[src/rtl/iwm_pkg.sv]
// Shared IWM constants for the 50 MHz clock domain.
// Used by the read shifter and the write serializer so both agree on bit-cell
// timing. iwm_cnt_width() sizes a cell timer that must reach 1.5 cells.
package iwm_pkg;

    localparam int unsigned IWM_BIT_CELL_50M   = 200;
    localparam int unsigned IWM_GLITCH_MIN_50M = 50;

    function automatic int unsigned iwm_cnt_width(input int unsigned bit_cell);
        return $clog2(2 * bit_cell);
    endfunction

endpackage

[src/rtl/rddata_sync.sv]
// Two-flop synchronizer plus falling-edge detector for an asynchronous drive
// signal (rddata, sense).
// Ports:
//   clk   in  : system clock
//   reset in  : synchronous, active-high
//   din   in  : asynchronous input from the drive connector
//   fall  out : one-clock pulse when the synchronized input goes 1 -> 0
module rddata_sync (
    input  logic clk,
    input  logic reset,
    input  logic din,
    output logic fall
);

    logic s1;
    logic s2;
    logic s3;

    // Reset to 0: an idle-high line then reads as a rising edge, never as a
    // spurious falling edge.
    always_ff @(posedge clk) begin
        if (reset) begin
            s1 <= 1'b0;
            s2 <= 1'b0;
            s3 <= 1'b0;
        end else begin
            s1 <= din;
            s2 <= s1;
            s3 <= s2;
        end
    end

    assign fall = s3 & ~s2;

endmodule

[src/rtl/iwm_read_shifter.sv]
// IWM disk read-path front end.
// Recovers bit cells from the rddata flux-transition stream with a window
// timer and assembles GCR bytes (a byte is complete when a 1 reaches bit 7).
// Ports:
//   clk        in     : 50 MHz system clock
//   reset      in     : synchronous, active-high; clears all state
//   rddata     in     : asynchronous read data; falling edge = flux transition
//   enable     in     : read mode with motor on; low holds timer/shifter clear
//   read_ack   in     : one-clock pulse, CPU consumed data_out
//   data_out   out[8] : last completed byte
//   byte_ready out    : byte latched and not yet acknowledged
//   overrun    out    : sticky, byte completed while byte_ready was still set
//   bit_strobe out    : one-clock pulse per recovered bit
module iwm_read_shifter
    import iwm_pkg::*;
#(
    parameter int unsigned BIT_CELL   = IWM_BIT_CELL_50M,
    parameter int unsigned GLITCH_MIN = IWM_GLITCH_MIN_50M
) (
    input  logic       clk,
    input  logic       reset,
    input  logic       rddata,
    input  logic       enable,
    input  logic       read_ack,
    output logic [7:0] data_out,
    output logic       byte_ready,
    output logic       overrun,
    output logic       bit_strobe
);

    localparam int unsigned CW = iwm_cnt_width(BIT_CELL);
    localparam logic [CW-1:0] TIMEOUT = CW'(BIT_CELL + BIT_CELL / 2 - 1);
    localparam logic [CW-1:0] RECENTRE = CW'(BIT_CELL / 2);
    localparam logic [CW-1:0] GMIN = CW'(GLITCH_MIN);

    logic          fall;
    logic [CW-1:0] cnt;
    logic [7:0]    shreg;
    logic          accept;
    logic          timeout;
    logic          emit;
    logic [7:0]    nxt;

    rddata_sync u_rddata_sync (
        .clk   (clk),
        .reset (reset),
        .din   (rddata),
        .fall  (fall)
    );

    // An accepted edge is a 1; a timeout with no edge is a 0. Edges closer
    // than GLITCH_MIN to the previous accepted one fall through to counting.
    always_comb begin
        accept  = fall & (cnt >= GMIN);
        timeout = (cnt == TIMEOUT);
        emit    = enable & (accept | timeout);
        nxt     = {shreg[6:0], accept};
    end

    always_ff @(posedge clk) begin
        if (reset) begin
            cnt        <= '0;
            shreg      <= '0;
            data_out   <= '0;
            byte_ready <= 1'b0;
            overrun    <= 1'b0;
            bit_strobe <= 1'b0;
        end else if (!enable) begin
            cnt        <= '0;
            shreg      <= '0;
            byte_ready <= 1'b0;
            overrun    <= 1'b0;
            bit_strobe <= 1'b0;
        end else begin
            bit_strobe <= emit;

            if (accept)
                cnt <= '0;
            else if (timeout)
                cnt <= RECENTRE;   // next zero lands one full cell later
            else
                cnt <= cnt + 1'b1;

            if (read_ack)
                byte_ready <= 1'b0;

            // Completion overrides a same-cycle read_ack: the new byte wins.
            if (emit) begin
                if (nxt[7]) begin
                    data_out   <= nxt;
                    shreg      <= '0;
                    byte_ready <= 1'b1;
                    if (byte_ready && !read_ack)
                        overrun <= 1'b1;
                end else begin
                    shreg <= nxt;
                end
            end
        end
    end

endmodule

[config.mk]
export PLATFORM = ihp-sg13g2
export DESIGN_NAME = iwm_read_shifter
export DESIGN_NICKNAME = d
export VERILOG_FILES = /design/src/rtl/iwm_pkg.sv /design/src/rtl/rddata_sync.sv /design/src/rtl/iwm_read_shifter.sv
export SDC_FILE = /design/constraint.sdc
export NUM_CORES = 1
export LEC_CHECK = 0
export BUFFER_PORTS_ARGS = -buffer_cell sg13g2_buf_2
export CORE_ASPECT_RATIO = 0.75
export CORE_UTILIZATION = 44
export DETAILED_ROUTE_END_ITERATION = 7
export GPL_ROUTABILITY_DRIVEN = 0
export HOLD_SLACK_MARGIN = 0.06
export PLACE_DENSITY = 0.67
export SYNTH_ARGS = -nofsm -noshare
export SYNTH_HDL_FRONTEND = slang
export SYNTH_SLANG_ARGS = --single-unit
[constraint.sdc]
create_clock -name clk -period 1.05 [get_ports clk]
set_clock_uncertainty 0.05 [all_clocks]
set_input_delay 0.1575 -clock clk [delete_from_list [all_inputs] [get_ports clk]]
set_output_delay 0.1575 -clock clk [all_outputs]
set_load 0.02 [all_outputs]
[ihp-sg13g2_excerpts/config.mk]
# From ihp-sg13g2/config.mk (excerpt)
# The design's config.mk overrides what is set with ?=.
export DONT_USE_CELLS += \
sg13g2_lgcp_1 \
sg13g2_sighold \
sg13g2_slgcp_1 \
sg13g2_dfrbp_2
export CORE_MARGIN ?= 17.5
export PLACE_DENSITY ?= 0.65
export MIN_ROUTING_LAYER    ?= Metal2
export MAX_ROUTING_LAYER    ?= Metal5
[ihp-sg13g2_excerpts/tech.lef]
# From ihp-sg13g2/lef/sg13g2_tech.lef (excerpt)
LAYER Metal1
  TYPE ROUTING ;
  DIRECTION HORIZONTAL ;
  PITCH 0.42 ;
  WIDTH 0.16 ;
END Metal1
LAYER Metal2
  TYPE ROUTING ;
  DIRECTION VERTICAL ;
  PITCH 0.48 ;
  WIDTH 0.20 ;
END Metal2
LAYER Metal3
  TYPE ROUTING ;
  DIRECTION HORIZONTAL ;
  PITCH 0.42 ;
  WIDTH 0.20 ;
END Metal3
LAYER Metal4
  TYPE ROUTING ;
  DIRECTION VERTICAL ;
  PITCH 0.48 ;
  WIDTH 0.20 ;
END Metal4
LAYER Metal5
  TYPE ROUTING ;
  DIRECTION HORIZONTAL ;
  PITCH 0.42 ;
  WIDTH 0.20 ;
END Metal5
# From ihp-sg13g2/lef/sg13g2_stdcell.lef (excerpt)
SITE CoreSite
  CLASS CORE ;
  SIZE 0.48 BY 3.78 ;
END CoreSite
[ihp-sg13g2_excerpts/setRC.tcl]
# From ihp-sg13g2/setRC.tcl (excerpt)
# Resistance in kohm and capacitance in pF, per um of wire. Final timing uses extracted values instead.
set_layer_rc -layer Metal2 -resistance 2.53519E-03 -capacitance 1.69121E-04
set_layer_rc -layer Metal3 -resistance 1.54329E-03 -capacitance 1.82832E-04
set_layer_rc -layer Metal4 -resistance 6.31424E-04 -capacitance 1.66454E-04
set_layer_rc -layer Metal5 -resistance 6.84051E-04 -capacitance 8.57431E-05
set_wire_rc -signal -resistance 2.07259E-03 -capacitance 1.73072E-04
set_wire_rc -clock -resistance 2.48603E-03 -capacitance 1.44812E-04
[ihp-sg13g2_excerpts/cells.lib]
/* Excerpt of the cell library that the flow read, with its values unchanged. Cells: for some kinds
   of gate, the type with the most total area after synthesis (run 1). It also covers part of the
   worst setup path after synthesis (run 1). Some of that path's arcs have their delay table, in
   full. Other cells, attributes and tables are omitted. */
/* ihp-sg13g2/lib/sg13g2_stdcell_typ_1p20V_25C.lib */
library (sg13g2_stdcell_typ_1p20V_25C) {
  delay_model : table_lookup;
  capacitive_load_unit (1,pf);
  leakage_power_unit : "1pW";
  time_unit : "1ns";
  voltage_unit : "1V";
  nom_temperature : 25;
  nom_voltage : 1.2;
  operating_conditions (sg13g2_stdcell_typ_1p20V_25C) {
    process : 1;
    temperature : 25;
    voltage : 1.2;
  }
  lu_table_template (TIMING_DELAY_7x7ds1) {
    variable_1 : input_net_transition;
    variable_2 : total_output_net_capacitance;
  }
  cell (sg13g2_a21oi_1) {
    area : 9.072;
    cell_leakage_power : 114.477;
    pin (Y) {
      direction : "output";
      function : "!((A1*A2)+B1)";
    }
    pin (A1) {
      direction : "input";
      capacitance : 0.00301392;
    }
    pin (A2) {
      direction : "input";
      capacitance : 0.00304949;
    }
    pin (B1) {
      direction : "input";
      capacitance : 0.00287829;
    }
  }
  cell (sg13g2_buf_8) {
    area : 23.5872;
    pin (X) {
      direction : "output";
      function : "A";
      timing () {
        related_pin : "A";
        timing_sense : positive_unate;
        timing_type : combinational;
        cell_rise (TIMING_DELAY_7x7ds1) {
          index_1 ("0.0186, 0.0966, 0.174, 0.3294, 0.6408, 1.263, 2.5074");
          index_2 ("0.001, 0.1872, 0.312, 0.5184, 0.864, 1.44, 2.4");
          values ( \
            "0.0558704, 0.128711, 0.172578, 0.244419, 0.365035, 0.565099, 0.898737", \
            "0.0936785, 0.167695, 0.211413, 0.283443, 0.403843, 0.604508, 0.938082", \
            "0.118276, 0.194256, 0.23788, 0.309986, 0.430223, 0.630608, 0.964049", \
            "0.153844, 0.234287, 0.277558, 0.348997, 0.468887, 0.668695, 1.00243", \
            "0.202884, 0.292883, 0.335451, 0.406911, 0.526009, 0.725633, 1.05896", \
            "0.269509, 0.377137, 0.419155, 0.489546, 0.608051, 0.806617, 1.13888", \
            "0.359444, 0.487487, 0.536873, 0.606497, 0.725066, 0.923544, 1.25452" \
          );
        }
      }
    }
    pin (A) {
      direction : "input";
      capacitance : 0.00856578;
    }
  }
  cell (sg13g2_dfrbpq_1) {
    area : 48.9888;
    cell_leakage_power : 510.516;
    pin (Q) {
      direction : "output";
      function : "IQ";
      timing () {
        related_pin : "CLK";
        timing_sense : non_unate;
        timing_type : rising_edge;
        cell_rise (TIMING_DELAY_7x7ds1) {
          index_1 ("0.0186, 0.0966, 0.174, 0.3294, 0.6408, 1.263, 2.5074");
          index_2 ("0.001, 0.0234, 0.039, 0.0648, 0.108, 0.18, 0.3");
          values ( \
            "0.156312, 0.221556, 0.264872, 0.336742, 0.456284, 0.655461, 0.98727", \
            "0.193883, 0.259702, 0.303134, 0.374646, 0.494267, 0.693571, 1.02603", \
            "0.219552, 0.28525, 0.328671, 0.400172, 0.519756, 0.718981, 1.05283", \
            "0.258003, 0.323679, 0.367198, 0.438686, 0.558207, 0.75734, 1.0894", \
            "0.313349, 0.378983, 0.422406, 0.494019, 0.613563, 0.812697, 1.14462", \
            "0.389671, 0.455303, 0.498808, 0.570266, 0.689911, 0.889149, 1.22102", \
            "0.492522, 0.55849, 0.601935, 0.673454, 0.793027, 0.992345, 1.32417" \
          );
        }
      }
    }
    pin (CLK) {
      direction : "input";
      capacitance : 0.00276968;
    }
    pin (D) {
      direction : "input";
      capacitance : 0.00141962;
    }
    pin (RESET_B) {
      direction : "input";
      capacitance : 0.00508666;
    }
    ff (IQ,IQN) {
      clear : "RESET_B'";
      clocked_on : "CLK";
      next_state : "D";
    }
  }
  cell (sg13g2_nand4_1) {
    area : 10.8864;
    cell_leakage_power : 91.5718;
    pin (Y) {
      direction : "output";
      function : "!(A*B*C*D)";
      timing () {
        related_pin : "C";
        timing_sense : negative_unate;
        timing_type : combinational;
        cell_fall (TIMING_DELAY_7x7ds1) {
          index_1 ("0.0186, 0.0966, 0.174, 0.3294, 0.6408, 1.263, 2.5074");
          index_2 ("0.001, 0.0234, 0.039, 0.0648, 0.108, 0.18, 0.3");
          values ( \
            "0.0791897, 0.257114, 0.379621, 0.581898, 0.920276, 1.48483, 2.42468", \
            "0.10484, 0.287102, 0.410026, 0.612881, 0.951772, 1.51633, 2.45636", \
            "0.122763, 0.31317, 0.436788, 0.639716, 0.978718, 1.5433, 2.48382", \
            "0.149237, 0.359991, 0.487556, 0.692292, 1.03187, 1.59691, 2.53813", \
            "0.184844, 0.43981, 0.57861, 0.793643, 1.13878, 1.70466, 2.64554", \
            "0.231357, 0.56474, 0.728882, 0.968928, 1.3381, 1.91894, 2.86522", \
            "0.305536, 0.750595, 0.96008, 1.24848, 1.67121, 2.30329, 3.28792" \
          );
        }
      }
    }
    pin (A) {
      direction : "input";
      capacitance : 0.00287103;
    }
    pin (B) {
      direction : "input";
      capacitance : 0.00301034;
    }
    pin (C) {
      direction : "input";
      capacitance : 0.00302907;
    }
    pin (D) {
      direction : "input";
      capacitance : 0.00299934;
    }
  }
}
# ---- Use of the excerpt's cells after synthesis (run 1)
# cell n area_um2
set synth_cell_usage {}
lappend synth_cell_usage {dfrbpq_1 30 1469.7}
lappend synth_cell_usage {nand4_1 14 152.4}
lappend synth_cell_usage {a21oi_1 11 99.8}
lappend synth_cell_usage {buf_8 2 47.2}
lappend synth_cell_usage {{types not in the excerpt (24)} 89 832.8}
lappend synth_cell_usage {{all cells} 146 2601.8}

# ---- Cell delays on the worst setup path before layout (run 1)
# Ideal clock, no wire load.
dict set report synth_path_start {
  path_kind {register to register}
  launch_clock_arrival_ns 0.0000
}
# cell arc edges input_slew_ns output_load_pF cell_delay_ns out_arrival_ns
set synth_path_arcs {}
lappend synth_path_arcs {dfrbpq_1 {CLK to Q} {rise to rise} 0.0000 0.0200 0.2026 0.2026}
lappend synth_path_arcs {and3_1 {C to X} {rise to rise} 0.0901 0.0088 0.1560 0.3586}
lappend synth_path_arcs {and4_2 {D to X} {rise to rise} 0.0548 0.0112 0.2034 0.5620}
lappend synth_path_arcs {or3_2 {C to X} {rise to rise} 0.0581 0.0180 0.1138 0.6758}
lappend synth_path_arcs {buf_8 {A to X} {rise to rise} 0.0540 0.0312 0.0850 0.7607}
lappend synth_path_arcs {nand4_1 {C to Y} {rise to fall} 0.0305 0.0029 0.0979 0.8587}
lappend synth_path_arcs {nand2_1 {B to Y} {fall to rise} 0.0758 0.0014 0.0468 0.9054}
dict set report synth_path_end {
  arrival_ns 0.9054
  t_required_ns 0.8807
  setup_slack_ns -0.0248
}

==> run_results.csv, run 1 <==
group,metric,value,unit
pwr,p_total,2280,uW
run_status,failed_checks,"setup timing",
worst_setup_path,r2r_slack,-0.04,ns
floorplan,chipHeight,102,microns
pwr,max-vdd-ir-drop,6590,uV
pwr,switchingPower,331,uW
sta,tns,-0.305,ns
placed_design,dp_hpwl,3.37,mm
synth,synthDistinctLibCells,28,
placed_design,io_buffers,15,
worst_setup_path,path_cells,"and2_1 > and4_2 > or3_2 > buf_1 > nand4_1 > nand2_1",
finish,drive_gt1_share,24.3,%
worst_setup_path,cp_max_fo,7,
finish,n_antenna_cell,0,
hold_path,hold_path.class,"input pin to flip-flop",
sta,slew_headroom,93.0,%
pwr,internal_power,1950,uW
route,routed_via_density,5.20,
finish,syn_to_final_growth,36.3,%
global_route,grt_pass1_vias,1275,
sta,final_hold_viol_count,0,
finish,mostFrequentLayoutCell,"buf_1",
synth,ys_ff_latch,30,
floorplan,tap-cell-count,0,
worst_setup_path,cpMaxStageDelayCell,"dfrbpq_2",
clock_tree,cts.sinks,30,
worst_setup_path,cp.arrival,1.13,ns
sta,maxSlewViolCount,0,
route,ant_nets,0,
synth,synthCells,146,
finish,final_cell_mix,"buf_1, tiehi, dfrbpq_1, buf_2, nand4_1",
clock_tree,htreeDepth,3,
floorplan,die_area,12600,sq um
worst_setup_path,critical_path_required,1.09,ns
clock_tree,clk_pin_slew,0.04,ns
route,drt_pass1_iterations,4,
floorplan,core.rowCount,17,
floorplan,pin_count,16,
sta,setup_viol,16,
placed_design,placed_cells,215,
route,drt_iter0_markers,53,
global_route,grtUsageTotal,5.56,%
worst_setup_path,critPathLaunchType,"flip-flop",
worst_setup_path,crit_family,"simple AND/OR/NAND/NOR gates",
worst_setup_path,cp_num_buf_inv,1,
worst_setup_path,end_kind,"flip-flop",
sta,drv_fanout,0,
finish,finish.utilization,62.5,%
route,wirelength,4.82,mm
worst_setup_path,max_stage_delay,0.21,ns
clock_tree,clkLatencyLatePin,0.22,ns
synth,synth_area,2600,sq um
run,drv_cap,0,
finish,final_cell_count_no_fill,247,
finish,fin_area,3550,sq um
clock_tree,root_buffer,"buf_4",
finish,fillers,310,
route,drc,0,
global_route,grt_overflow,0,
synth,syn_area_per_cell,17.8,sq um
pwr,p_sw_share,14.5,%
floorplan,die_w,124,microns
clock_tree,clock_path_buffers,2,
sta,finalWorstSetupSlack,-0.0404,ns
sta,grt_setup_unrepaired,"true",
route,dr_total_vias,1285,
clock_tree,cts_tree,"done",
clock_tree,cts_made_buffers,9,
pwr,p_seq_share,68.1,%
floorplan,floorplan.initialDensity,45.8,%
route,wl_per_cell,19.5,microns
finish,seqCellArea,1480,sq um
worst_setup_path,crit_type,"flip-flop to flip-flop",
sta,tightest_slew,0.175,ns
sta,min_period_over_period,104,%
floorplan,core,5680,sq um
finish,nets,247,
pwr,clockPowerShare,28.8,%
run_status,run_status,"finished, violations left",
global_route,grt_pass1_wl,7.61,mm
pwr,pwr-share-comb,3.0,%
placed_design,dpl_cell_area,3110,sq um
pwr,p_per_area,644,nW/um^2
finish,multi_input_area,1050,sq um
pwr,leakage,0.149,uW
synth,yosys_warnings,1,
synth,ys_seq_area_share,56.5,%
sta,max_clock_freq,917,MHz
sta,fin_crit,1.09,ns
global_route,grt_max_degree,9,
global_route,antenna_found_initial,0,
[kinds of logic after synthesis]
family / share of synthesized area (%)
buffers and inverters: 5.23
AOI/OAI and AO/OA: 7.88
xor gates and xnor gates: 3.91
DFF: 56.5
other: 0.279
and+or+nand+nor: 26.2
[layout make-up]
class	instances	area share [%]
Timing Repair Buffer	63	16.7
Inverter	6	0.972
Multi-Input combinational cell	102	29.5
Clock buffer	14	4.71
Sequential cell	30	41.7
Tie cell	30	6.14
Clock inverter	2	0.307
[registers in the layout, summed over array words and instances (netlist names)]
register,count
u_rddata_sync.s2,1
byte_ready,1
u_rddata_sync.s3,1
cnt,9
bit_strobe,1
shreg,7
u_rddata_sync.s1,1
data_out,8
overrun,1
[worst reg2reg max path, delay by kind of cell (launching register included)]
family                 cells  stage delay (ns)
and+or+nand+nor            5             0.62
DFF                        1             0.21
buffers and inverters      1             0.09
[Yosys cell counts]
cell type	n	area, sq um
inv_1	5	27.2
dfrbpq_1	30	1470
o21ai_1	10	90.7
or3_2	1	14.5
and4_2	1	16.3
nor2b_1	10	90.7
nor2_1	11	79.8
nand2_2	2	21.8
and3_1	1	12.7
xor2_1	2	29.0
or2_1	1	9.07
buf_8	2	47.2
nor2_2	1	10.9
nand2_1	12	87.1
nor3_2	2	32.7
nand3_1	9	81.6
and2_1	1	9.07
nor3_1	2	18.1
nand4_1	14	152
buf_4	2	29.0
tiehi	1	7.26
inv_2	1	7.26
a221oi_1	1	14.5
nand2b_1	5	45.4
buf_2	2	18.1
buf_1	1	7.26
xnor2_1	5	72.6
a21oi_1	11	99.8
[path summary, 6_finish.rpt]
kind                 endpoint              from  cells after the start
max                  shreg[1]            cnt[5]                      6
min                byte_ready          read_ack                      3
max reg2reg          shreg[1]            cnt[5]                      6
min reg2reg  u_rddata_sync.s2  u_rddata_sync.s1                      1
[metrics by stage]
step                      hold WS, ns  worst slack [ns]
final                           0.115           -0.0404
after CTS                       0.106           -0.0444
after detailed placement        0.205           -0.0556
after floorplan                 0.160            0.0150
after global placement          0.202           -0.0277
after global routing            0.113            -0.120
[power groups by stage]
stage          Sequential (uW)  Clock [uW]  Combinational [uW]
3_3_place_gp              1570           0                50.6
3_5_place_dp              1570           0                52.6
4_1_cts                   1560         677                58.9
2_1_floorplan             1570           0                37.2
6_report                  1560         659                69.2
5_1_grt                   1550         741                77.4
[per-layer routing]
layer	vias to the layer above	GRT usage, %	routed length, microns
Metal5	-	0	0
Metal4	0	0	189
Metal1	692	-	-
Metal3	33	8.03	1940
Metal2	560	15.2	2690
[repair_timing]
item,in CTS,in global routing
hold buffers,2,0
resized for setup,12,14
hold endpoints to repair,4,0
setup buffers,3,16
pin swaps,17,13
setup endpoints to repair,17,26
No activity file was read; power rests on OpenSTA's default activity.
==> inputs of run 2 (changes only) <==
- PLACE_DENSITY: 0.67 -> default
- clock period: 1.05 -> 1.1 ns (I/O delays scaled with it)
==> run_results.csv, run 2 (synthesis results as in run 1) <==
group,metric,value,unit
run_status,run_status,"finished, final reports clean",
pwr,max-vdd-ir-drop,4540,uV
worst_setup_path,critPathLaunchType,"flip-flop",
worst_setup_path,cp_max_fo,8,
clock_tree,clk_pin_slew,0.04,ns
pwr,p_per_area,641,nW/um^2
floorplan,floorplan.initialDensity,45.8,%
worst_setup_path,r2r-end,"data_out[6]",
global_route,grt_max_degree,9,
floorplan,tap-cell-count,0,
worst_setup_path,r2r_slack,0.02,ns
clock_tree,cts_made_buffers,9,
sta,tns,0,ns
worst_setup_path,cp.arrival,1.12,ns
global_route,grt_overflow,0,
floorplan,core.rowCount,17,
placed_design,dp_hpwl,3.22,mm
route,drt_pass1_iterations,4,
worst_setup_path,crit_start,"cnt[0]",
clock_tree,cts_tree,"done",
worst_setup_path,end_kind,"flip-flop",
route,wl_metal4,59,microns
finish,seqCellArea,1480,sq um
finish,n_antenna_cell,0,
global_route,grtUsageTotal,5.02,%
run,drv_cap,0,
worst_setup_path,critical_path_required,1.15,ns
pwr,leakage,0.165,uW
placed_design,io_buffers,15,
route,drc,0,
floorplan,die_w,124,microns
finish,top_regs,"cnt: 9 flops, data_out: 8 flops, shreg: 7 flops",
route,drt_iter0_markers,70,
worst_setup_path,crit_type,"flip-flop to flip-flop",
route,wl_per_cell,19.6,microns
clock_tree,htreeDepth,3,
floorplan,core,5680,sq um
finish,multi_input_area,1020,sq um
clock_tree,root_buffer,"buf_4",
global_route,grt_pass1_wl,7.03,mm
sta,setup_viol,0,
sta,drv_fanout,0,
clock_tree,clkLatencyLatePin,0.22,ns
global_route,antenna_found_initial,0,
route,wirelength,4.33,mm
sta,worst_hold_slack,0.0991,ns
finish,syn_to_final_growth,26.4,%
route,routed_via_density,5.34,
floorplan,chipHeight,102,microns
finish,drive_gt1_share,23.5,%
floorplan,pin_count,16,
sta,slew_headroom,93.0,%
global_route,grt_pass1_vias,1239,
hold_path,hold_path.class,"input pin to flip-flop",
clock_tree,cts.sinks,30,
finish,regMostFlops,"cnt",
worst_setup_path,r2r_start,"cnt[0]",
floorplan,die_area,12600,sq um
worst_setup_path,rr_worst_depth,6,
finish,nets,226,
finish,largest_register_ffs,9,
sta,max_clock_freq,927,MHz
sta,grt_setup_unrepaired,"true",
finish,fillers,311,
sta,tightest_slew,0.175,ns
sta,final_hold_viol_count,0,
route,dr_wl_metal3,1.87,mm
worst_setup_path,crit_end,"data_out[6]",
finish,final_cell_mix,"tiehi, dfrbpq_1, buf_2, buf_1, nand4_1",
route,dr_total_vias,1180,
finish,mostFrequentLayoutCell,"tiehi",
sta,min_period_over_period,98.0,%
clock_tree,clock_path_buffers,2,
route,ant_nets,0,
sta,maxSlewViolCount,0,
sta,fin_crit,1.08,ns
route,drt-metal2-wl,2.40,mm
[run 2: changes by cell type in the layout (fill, tap and decap cells not counted), moves of 2 or more]
cell      before  now
buf_8          4    2
nand2_1        9   12
buf_1         40   17
nand2b_1       3    5
nand2b_2       2    0
nand2_2        5    2
buf_4         11    9
[run 2: what timing repair did]
| item | in CTS | in global routing |
|---|---|---|
| resized for setup | 7 | 10 |
| hold buffers | 2 | 0 |
| endpoints found under the hold margin | 4 | 0 |
| pin swaps | 7 | 13 |
| setup endpoints to repair | 12 | 24 |
| setup buffers | 3 | 2 |
[run 2: worst max-delay path, cell delays in order (launching register included)]
cell and delay [ns]:
dfrbpq_2 0.19, and3_1 0.13, and4_2 0.19, or3_2 0.13
buf_8 0.09, nand3_1 0.10, a21oi_2 0.08
[run 2: power by group]
part / total (uW) / internal (uW) / switching [uW]
logic: 57.3 / 20.1 / 37.1
registers: 1490 / 1480 / 1.82
clock network: 565 / 304 / 261
[run 2: area by class of cell]
class	instances	area share [%]
multi-input cells	102	31.0
clock buffers	9	3.97
flip-flops and latches	30	45.0
clock inverters	2	0.331
repair buffers	42	12.0
tie cells	30	6.62
inverters	6	1.10
[run 2: worst min path at each step]
stage	from	end	slack (ns)	cells after the start
final	enable	bit_strobe	0.1	3
after global routing	enable	bit_strobe	0.1	3
after CTS	enable	bit_strobe	0.1	3
after detailed placement	u_rddata_sync.s1	u_rddata_sync.s2	0.21	1
after global placement	u_rddata_sync.s1	u_rddata_sync.s2	0.20	1
after floorplan	reset	data_out[5]	0.17	1
[run 2: routing by layer]
metal / track usage (%) / share of wire, %
Metal5: 0 / 0
Metal4: 0 / 1.4
Metal3: 8.03 / 43
Metal2: 12.7 / 55
[run 2: stage by stage]
step	utilization [%]	worst slack [ns]	cells	instance area [sq um]	total power [uW]
after global routing	57.9	-0.0880	221	3290	2180
after CTS	57.1	0.0000874	219	3240	2120
after floorplan	-	0.0252	175	2810	1540
after detailed placement	53.1	-0.0387	203	3010	1550
final	57.9	0.0218	221	3290	2110
after global placement	53.1	0.00729	203	3010	1550
==> inputs of run 3 (changes only) <==
- CORE_ASPECT_RATIO: 0.75 -> default
- CORE_UTILIZATION: 44 -> 55
- PLACE_DENSITY: default -> 0.78
==> run_results.csv, run 3 (synthesis results as in run 1) <==
group,metric,value,unit
run_status,run_status,"finished, violations left",
run_status,failed_checks,"setup timing",
placed_design,placed_cells,204,
clock_tree,cts_tree,"done",
sta,grt_setup_unrepaired,"true",
worst_setup_path,cp_max_fo,4,
floorplan,tap-cell-count,0,
global_route,grt_pass1_vias,1261,
route,ant_nets,0,
finish,finish.utilization,75.2,%
sta,finalWorstSetupSlack,-0.0198,ns
sta,setup_viol,7,
placed_design,dpl_cell_area,3010,sq um
global_route,grt_pass1_wl,7.37,mm
finish,final_cell_count_no_fill,229,
route,dr_wl_metal3,1.92,mm
route,drt-metal2-wl,2.42,mm
pwr,p_total,1940,uW
sta,max_clock_freq,893,MHz
floorplan,floorplan.initialDensity,59.4,%
worst_setup_path,rr_worst_depth,8,
finish,final_cell_mix,"buf_2, tiehi, dfrbpq_1, buf_1, nand4_1",
finish,fillers,209,
finish,mostFrequentLayoutCell,"buf_2",
hold_path,hp-start,"read_ack",
finish,syn_to_final_growth,26.6,%
floorplan,chipHeight,104,microns
clock_tree,root_buffer,"buf_2",
route,routed_via_density,5.45,
route,drc,0,
route,drt_pass1_iterations,4,
floorplan,core,4380,sq um
clock_tree,clkLatencyLatePin,0.23,ns
clock_tree,cts.sinks,30,
sta,maxSlewViolCount,0,
worst_setup_path,r2r_start,"cnt[2]",
pwr,p_per_area,590,nW/um^2
worst_setup_path,end_kind,"flip-flop",
route,wl_metal4,149,microns
finish,nets,234,
clock_tree,clk_pin_slew,0.05,ns
pwr,leakage,0.0817,uW
route,wl_per_cell,19.6,microns
route,dr_total_vias,1247,
clock_tree,htreeDepth,3,
sta,final_hold_viol_count,0,
worst_setup_path,cp.arrival,1.17,ns
run,drv_cap,0,
global_route,grt_max_degree,9,
sta,drv_fanout,0,
floorplan,die_w,104,microns
global_route,antenna_found_initial,0,
clock_tree,cts_made_buffers,9,
placed_design,io_buffers,15,
floorplan,die_area,10800,sq um
route,drt_iter0_markers,61,
clock_tree,clock_path_buffers,2,
route,wirelength,4.49,mm
hold_path,min_to,"byte_ready",
worst_setup_path,crit_type,"flip-flop to flip-flop",
finish,top_regs,"cnt: 9 flops, data_out: 8 flops, shreg: 7 flops",
finish,largest_register_ffs,9,
floorplan,pin_count,16,
sta,tns,-0.0803,ns
finish,fin_area,3290,sq um
floorplan,core.rowCount,17,
sta,tightest_slew,0.187,ns
global_route,grt_overflow,0,
worst_setup_path,critical_path_required,1.15,ns
pwr,max-vdd-ir-drop,4340,uV
sta,min_period_over_period,102,%
worst_setup_path,r2r_slack,-0.02,ns
hold_path,holdPathStages,3,
sta,slew_headroom,92.5,%
finish,drive_gt1_share,24.0,%
hold_path,hold_path.class,"input pin to flip-flop",
worst_setup_path,critPathLaunchType,"flip-flop",
worst_setup_path,r2r-end,"cnt[7]",
placed_design,dp_hpwl,3.34,mm
finish,regMostFlops,"cnt",
sta,fin_crit,1.12,ns
finish,n_antenna_cell,0,
global_route,grtUsageTotal,6.26,%
-- run 3: cell types whose count changed in the layout (fill, tap and decap cells not counted), sizes merged --
cell,delta
buf,+8
-- run 3: worst max-delay path, cell delays in order, from the launching register on --
cell and delay, ns:
dfrbpq_2 0.20, buf_4 0.08, nor3_2 0.11, nor3_2 0.08, buf_1 0.08, nor2_1 0.11
nand2_2 0.10, buf_2 0.11, nor2_1 0.07
-- run 3: worst max-delay path by stage --
stage / start / endpoint / slack, ns
6_report: cnt[2] / cnt[7] / -0.02
5_1_grt: cnt[2] / cnt[7] / -0.11
4_1_cts: cnt[1] / shreg[5] / -0.02
3_5_place_dp: cnt[1] / shreg[1] / -0.04
3_3_place_gp: cnt[3] / shreg[5] / 0.008
2_1_floorplan: cnt[0] / shreg[3] / 0.03
-- run 3: power breakdown --
part / total, uW / internal (uW) / switching, uW
clock network: 403 / 165 / 237
registers: 1480 / 1480 / 2.05
logic: 59.0 / 21.5 / 37.5
total: 1940 / 1670 / 277
-- run 3: stage by stage --
| step | hold slack, ns | worst slack [ns] |
|---|---|---|
| after floorplan | 0.168 | 0.0252 |
| after global placement | 0.204 | 0.00768 |
| after detailed placement | 0.214 | -0.0367 |
| after CTS | 0.0963 | -0.0192 |
| after global routing | 0.0858 | -0.110 |
| final | 0.107 | -0.0198 |
-- run 3: layout make-up --
type                       count  area, sq um  share of cell area, %
tie                           30          218                   6.61
clock buffer                   9         81.6                   2.48
inverter                       6         34.5                   1.05
sequential                    30         1480                   44.9
timing repair buffer          50          457                   13.9
multi-input combinational    102         1010                   30.7
clock inverter                 2         10.9                  0.331
-- run 3: what timing repair did --
item | in CTS | in global routing
endpoints found under the setup margin | 14 | 24
gates resized for setup | 6 | 13
hold buffers | 2 | 0
setup buffers | 7 | 5
endpoints found under the hold margin | 4 | 0
pin swaps | 4 | 8
-- run 3: routing by layer --
layer	vias up	track usage [%]	share of wire [%]
Metal3	27	9.91	43
Metal2	563	15.9	54
Metal5	-	0	0
Metal1	657	-	-
Metal4	0	0	3.3
